[src/rtl/hazard_ctrl.sv]
// hazard_ctrl: pipeline hazard and control unit.
//
// Purpose:
//   Watches the write-back descriptors carried by the EX and MEM stage
//   registers and the source operands of the instruction in ID. It drives
//   the en/clear pair of the four stage registers and the PC enable. It
//   produces registered ID/EX forwarding selects and keeps saturating
//   hazard statistics.
//
// Ports:
//   clk, rst_n                   clock, asynchronous active-low reset
//   id_req_a/b, id_use_a/b       ID source registers and their use flags
//   ex_regfile_w_en/req_w        EX producer descriptor
//   ex_r_datamem                 EX instruction is a load
//   mem_regfile_w_en/req_w       MEM producer descriptor
//   mem_dmem_access, dmem_ready  data-memory access in MEM and its completion
//   branch_taken                 taken branch/jump resolved in EX
//   halt                         halt instruction reached WB
//   clr_stats                    synchronous clear of the statistics
//   pc_en, psN_en, psN_clear     PC and stage-register controls (combinational)
//   fwd_a, fwd_b                 registered operand selects (0 RF, 1 MEM, 2 WB)
//   halted                       unit is in the HALTED state
//   stall_cycles, flush_count,
//   freeze_cycles                saturating statistics counters
module hazard_ctrl #(
  parameter int unsigned CNT_W = 16,
  parameter int unsigned REG_W = 5
) (
  input  logic             clk,
  input  logic             rst_n,
  input  logic [REG_W-1:0] id_req_a,
  input  logic [REG_W-1:0] id_req_b,
  input  logic             id_use_a,
  input  logic             id_use_b,
  input  logic             ex_regfile_w_en,
  input  logic [REG_W-1:0] ex_regfile_req_w,
  input  logic             ex_r_datamem,
  input  logic             mem_regfile_w_en,
  input  logic [REG_W-1:0] mem_regfile_req_w,
  input  logic             mem_dmem_access,
  input  logic             dmem_ready,
  input  logic             branch_taken,
  input  logic             halt,
  input  logic             clr_stats,
  output logic             pc_en,
  output logic             ps1_en,
  output logic             ps2_en,
  output logic             ps3_en,
  output logic             ps4_en,
  output logic             ps1_clear,
  output logic             ps2_clear,
  output logic             ps3_clear,
  output logic             ps4_clear,
  output logic [1:0]       fwd_a,
  output logic [1:0]       fwd_b,
  output logic             halted,
  output logic [CNT_W-1:0] stall_cycles,
  output logic [CNT_W-1:0] flush_count,
  output logic [CNT_W-1:0] freeze_cycles
);

  localparam int unsigned FWD_W = 2;
  localparam logic [FWD_W-1:0] FWD_RF  = 2'd0;
  localparam logic [FWD_W-1:0] FWD_MEM = 2'd1;
  localparam logic [FWD_W-1:0] FWD_WB  = 2'd2;

  typedef enum logic [1:0] {
    ST_RUN     = 2'd0,
    ST_MEMWAIT = 2'd1,
    ST_HALTED  = 2'd2
  } state_e;

  state_e           state_q, state_d;
  logic [FWD_W-1:0] fwd_a_q, fwd_a_d;
  logic [FWD_W-1:0] fwd_b_q, fwd_b_d;
  logic [CNT_W-1:0] stall_q, flush_q, freeze_q;
  logic             stall_inc, flush_inc, freeze_inc;

  logic ex_haz_a, ex_haz_b, mem_haz_a, mem_haz_b;
  logic freeze_c, load_use_c;

  // Producer/consumer matching; r0 is hard-wired and never forwards.
  // A WB producer needs nothing: the register file writes before it reads.
  always_comb begin
    ex_haz_a  = id_use_a && ex_regfile_w_en && (ex_regfile_req_w != '0)
                && (ex_regfile_req_w == id_req_a);
    ex_haz_b  = id_use_b && ex_regfile_w_en && (ex_regfile_req_w != '0)
                && (ex_regfile_req_w == id_req_b);
    mem_haz_a = id_use_a && mem_regfile_w_en && (mem_regfile_req_w != '0)
                && (mem_regfile_req_w == id_req_a);
    mem_haz_b = id_use_b && mem_regfile_w_en && (mem_regfile_req_w != '0)
                && (mem_regfile_req_w == id_req_b);
  end

  // The first wait cycle must already freeze, so this is not gated by state.
  assign freeze_c   = mem_dmem_access && !dmem_ready;
  // Load data only exists at the end of MEM: the consumer must wait one cycle.
  assign load_use_c = ex_r_datamem && (ex_haz_a || ex_haz_b);

  // Next-state, pipeline controls and forwarding selects, highest priority first.
  always_comb begin
    state_d    = state_q;
    fwd_a_d    = fwd_a_q;
    fwd_b_d    = fwd_b_q;
    pc_en      = 1'b0;
    ps1_en     = 1'b0;
    ps2_en     = 1'b0;
    ps3_en     = 1'b0;
    ps4_en     = 1'b0;
    ps1_clear  = 1'b0;
    ps2_clear  = 1'b0;
    ps3_clear  = 1'b0;
    ps4_clear  = 1'b0;
    stall_inc  = 1'b0;
    flush_inc  = 1'b0;
    freeze_inc = 1'b0;

    if (state_q == ST_HALTED) begin
      state_d = ST_HALTED;
    end else if (halt) begin
      state_d = ST_HALTED;
    end else if (freeze_c) begin
      state_d    = ST_MEMWAIT;
      freeze_inc = 1'b1;
    end else begin
      state_d = ST_RUN;
      if (branch_taken) begin
        // Squash the two younger instructions; older ones drain.
        pc_en     = 1'b1;
        ps1_clear = 1'b1;
        ps2_clear = 1'b1;
        ps3_en    = 1'b1;
        ps4_en    = 1'b1;
        fwd_a_d   = FWD_RF;
        fwd_b_d   = FWD_RF;
        flush_inc = 1'b1;
      end else if (load_use_c) begin
        // Hold PC and IF/ID; a bubble enters EX behind the load.
        ps2_clear = 1'b1;
        ps3_en    = 1'b1;
        ps4_en    = 1'b1;
        fwd_a_d   = FWD_RF;
        fwd_b_d   = FWD_RF;
        stall_inc = 1'b1;
      end else begin
        pc_en  = 1'b1;
        ps1_en = 1'b1;
        ps2_en = 1'b1;
        ps3_en = 1'b1;
        ps4_en = 1'b1;
        // The EX producer is the younger one, so it wins over MEM.
        if (ex_haz_a)       fwd_a_d = FWD_MEM;
        else if (mem_haz_a) fwd_a_d = FWD_WB;
        else                fwd_a_d = FWD_RF;
        if (ex_haz_b)       fwd_b_d = FWD_MEM;
        else if (mem_haz_b) fwd_b_d = FWD_WB;
        else                fwd_b_d = FWD_RF;
      end
    end

    // Keep every stage register still while reset is held.
    if (!rst_n) begin
      pc_en     = 1'b0;
      ps1_en    = 1'b0;
      ps2_en    = 1'b0;
      ps3_en    = 1'b0;
      ps4_en    = 1'b0;
      ps1_clear = 1'b0;
      ps2_clear = 1'b0;
      ps3_clear = 1'b0;
      ps4_clear = 1'b0;
    end
  end

  // State and forwarding registers.
  always_ff @(posedge clk or negedge rst_n) begin
    if (!rst_n) begin
      state_q <= ST_RUN;
      fwd_a_q <= FWD_RF;
      fwd_b_q <= FWD_RF;
    end else begin
      state_q <= state_d;
      fwd_a_q <= fwd_a_d;
      fwd_b_q <= fwd_b_d;
    end
  end

  function automatic logic [CNT_W-1:0] sat_inc(input logic [CNT_W-1:0] v);
    if (v == {CNT_W{1'b1}}) return v;
    return v + CNT_W'(1);
  endfunction

  // Saturating statistics; a clear beats a same-cycle increment.
  always_ff @(posedge clk or negedge rst_n) begin
    if (!rst_n) begin
      stall_q  <= '0;
      flush_q  <= '0;
      freeze_q <= '0;
    end else if (clr_stats) begin
      stall_q  <= '0;
      flush_q  <= '0;
      freeze_q <= '0;
    end else begin
      if (stall_inc)  stall_q  <= sat_inc(stall_q);
      if (flush_inc)  flush_q  <= sat_inc(flush_q);
      if (freeze_inc) freeze_q <= sat_inc(freeze_q);
    end
  end

  assign fwd_a         = fwd_a_q;
  assign fwd_b         = fwd_b_q;
  assign halted        = (state_q == ST_HALTED);
  assign stall_cycles  = stall_q;
  assign flush_count   = flush_q;
  assign freeze_cycles = freeze_q;

endmodule

[config.mk]
export PLATFORM = ihp-sg13g2
export DESIGN_NAME = hazard_ctrl
export DESIGN_NICKNAME = d
export VERILOG_FILES = /design/src/rtl/hazard_ctrl.sv
export SDC_FILE = /design/constraint.sdc
export NUM_CORES = 1
export LEC_CHECK = 0
export ABC_AREA = 0
export BUFFER_PORTS_ARGS = -buffer_cell sg13g2_buf_2
export CAP_MARGIN = 20
export CORE_AREA = 18 18 178 102
export CTS_CLUSTER_DIAMETER = 200
export DETAILED_ROUTE_END_ITERATION = 6
export DIE_AREA = 0 0 196 120
export GPL_TIMING_DRIVEN = 0
export PLACE_DENSITY = 0.68
export SYNTH_ARGS = -nofsm -noshare
export SYNTH_HDL_FRONTEND = slang
export SYNTH_SLANG_ARGS = --single-unit
[constraint.sdc]
create_clock -name clk -period 3.3 [get_ports clk]
set_input_delay 0.495 -clock clk [delete_from_list [all_inputs] [get_ports clk]]
set_output_delay 0.495 -clock clk [all_outputs]
set_load 0.01 [all_outputs]
==> impl_metrics.env <==
export IMPL_vias_per_cell=5.803
export IMPL_ys_warn_count=1
export IMPL_drc=0
export IMPL_gr_usage_all_layers_pct=6.479
export IMPL_clk_latency_ns=0.17
export IMPL_grt_pass1_vias=2711
export IMPL_crit_type="primary input to primary output"
export IMPL_die_height_um=120
export IMPL_rsz0062_at_grt="no"
export IMPL_cts_root_buffer="buf_8"
export IMPL_core_area_sq_mm=0.01265
export IMPL_synth_avg_cell_area_sq_um=16.46
export IMPL_initial_core_util_pct=43.46
export IMPL_die_area_sq_mm=0.02352
export IMPL_fin_skew_ns=0.002984
export IMPL_clockBufferDepth=2
export IMPL_ys_top_cells_by_area="dfrbpq_1, xor2_1, nor2_1, xnor2_1, nand4_1"
export IMPL_place_gp_congestion=0.5682
export IMPL_finalSetupViolCount=0
export IMPL_ys_ff_latch=54
export IMPL_nWellTaps=0
export IMPL_synth_cell_types=32
export IMPL_cts_buffers_inserted=9
export IMPL_htreeDepth=3
export IMPL_numPortBuffers=90
export IMPL_antenna_cells=0
export IMPL_die_x_um=196
export IMPL_status="completed"
export IMPL_cts_tree="built"
export IMPL_ant_nets=0
export IMPL_max_vdd_ir_drop_uv=1893
export IMPL_drt_metal2_wl_um=6071
export IMPL_drv_slew=0
export IMPL_rows=21
export IMPL_p_leak_uw=0.4079
export IMPL_final_cell_mix="buf_2, dfrbpq_1, nor2_1"
export IMPL_wl_metal4_um=108
export IMPL_clk_pin_slew_ns=0.03
export IMPL_dr_wl_metal3_um=5202
export IMPL_nets=484
export IMPL_grt_pass1_wl_um=17610
export IMPL_grt_overflow=0
export IMPL_worstSetupEndpointType="primary output"
export IMPL_power_density_mw_per_mm2=195.6
export IMPL_cts_sinks=54
export IMPL_fin_tns_setup_ns=0
export IMPL_areaGrowthSynthToFinish_pct=21.16
export IMPL_synth_area_leader_cell="dfrbpq_1"
export IMPL_drtIter0Drc=89
export IMPL_maxCapViolCount=0
export IMPL_num_io_pins=94
export IMPL_antenna_found_initial=0
export IMPL_power_uw=1303
export IMPL_layout_commonest_cell="buf_2"
export IMPL_drv_fanout=0
export IMPL_hold_viol=0
export IMPL_postCtsHoldBufs=0
export IMPL_startpoint_type="primary input"
export IMPL_path_max_fanout=5
export IMPL_first_pass_iters=4
export IMPL_synth_top_flop_cell="dfrbpq_1"
export IMPL_synth_top_area_share_pct=48.12
export IMPL_top_layer="Metal5"
export IMPL_cp_arrival_ns=1.74
export IMPL_hold_class="register to register"
export IMPL_crit_required_ns=2.80
export IMPL_grt_max_degree=9
export IMPL_postSynthCellCount=334
export IMPL_synth_seq_area_share_pct=48.12
export IMPL_dpl_hpwl_um=9144
export IMPL_netlist_area_sq_mm=0.005498
export IMPL_fmax_mhz=448.0
export IMPL_avgRoutedWirePerCell_um=25.19
export IMPL_drt_wl_total_um=11390
export IMPL_postCtsSetupBuffers=0
export IMPL_nFillCells=711
export IMPL_post_route_min_period_ns=2.232
export IMPL_relSlewSlack_pct=85.06
export IMPL_tightest_slew_ns=0.3746
export IMPL_cts_repair_resized=0
export IMPL_fin_crit_sh_pct=67.65
export IMPL_vias=2623
export IMPL_post_route_util_pct=52.65
export IMPL_layout_drive_gt1_share_pct=23.67
-- logic make-up (layout without fill, tap and decap cells) --
| kind of cell | Yosys count | count (layout) | share of synthesized area (%) |
|---|---|---|---|
| flops | 54 | 54 | 48.12 |
| mux | 2 | 2 | 0.6601 |
| other cells | 1 | 2 | 0.1320 |
| simple gates | 158 | 158 | 27.79 |
| buf+inv | 30 | 147 | 3.432 |
| xor+xnor | 49 | 49 | 12.94 |
| compound gates | 40 | 40 | 6.930 |
-- cells in the mapped netlist, types with 3 or more instances --
master / instances
and4_1: 6
nand2b_1: 5
nor2b_1: 3
nor4_1: 10
nand3b_1: 3
nor4_2: 3
dfrbpq_1: 54
a21oi_1: 19
a21o_1: 3
nor2_1: 44
and3_1: 8
nand3_1: 12
inv_1: 17
or3_1: 9
xnor2_1: 18
nand4_1: 16
xor2_1: 31
nand2_1: 19
o21ai_1: 16
buf_1: 11
and2_1: 8
nor3_1: 7
-- cell type report --
type	count	area [sq um]	area share, %
clock inverter	2	10.89	0.1634
multi-input combinational	249	2656	39.88
clock buffer	9	212.3	3.187
inverter	18	99.79	1.498
sequential	54	2645	39.72
tie	2	14.52	0.2179
timing repair buffer	106	932.6	14.00
buffer	12	88.91	1.335
-- flip-flops by register name (all words and copies together) (netlist names) --
signal,flops
fwd_a,2
flush_count,16
stall_cycles,16
state_q,2
freeze_cycles,16
fwd_b,2
-- per-stage QoR --
| step | worst slack (ns) | instance area, sq um | std cells | hold WS [ns] |
|---|---|---|---|---|
| 2_1_floorplan | 1.466 | 5505 | 335 | 0.2925 |
| 4_1_cts | 1.048 | 6661 | 452 | 0.2978 |
| 5_1_grt | 0.9500 | 6661 | 452 | 0.3228 |
| 3_3_place_gp | 1.032 | 6321 | 425 | 0.2882 |
| 3_5_place_dp | 1.048 | 6437 | 441 | 0.2940 |
| 6_report | 1.068 | 6661 | 452 | 0.2947 |
-- critical path, stage by stage --
cell     delay, ns
buf_2         0.08
xor2_1        0.11
nor4_2        0.18
a22oi_1       0.20
nor2_1        0.26
a21oi_1       0.15
and2_1        0.12
buf_1         0.07
buf_2         0.08
-- worst paths after layout --
| kind | start | endpoint | slack (ns) | cells past startpoint |
|---|---|---|---|---|
| worst max-delay path | ex_regfile_req_w[1] | ps2_en | 1.07 | 9 |
| worst min-delay path | fwd_a[1] | fwd_a[1] | 0.29 | 2 |
| worst max register to register | stall_cycles[8] | stall_cycles[7] | 1.68 | 8 |
| worst min register to register | fwd_a[1] | fwd_a[1] | 0.29 | 2 |
| max in group asynchronous | rst_n | freeze_cycles[7] | 2.10 | 4 |
| min in group asynchronous | rst_n | flush_count[6] | 0.82 | 3 |
-- routing by layer --
layer   up-vias  GRT usage, %
Metal5        -             0
Metal1     1425             -
Metal4        2             0
Metal2     1164         15.94
Metal3       32         10.68
-- report_power, final --
part / switching, uW / internal (uW)
sequential: 0.000000000000103 / 883
clock: 156 / 203
combinational: 35.9 / 25.1
total: 192 / 1110
No activity file was read; power rests on OpenSTA's default activity.
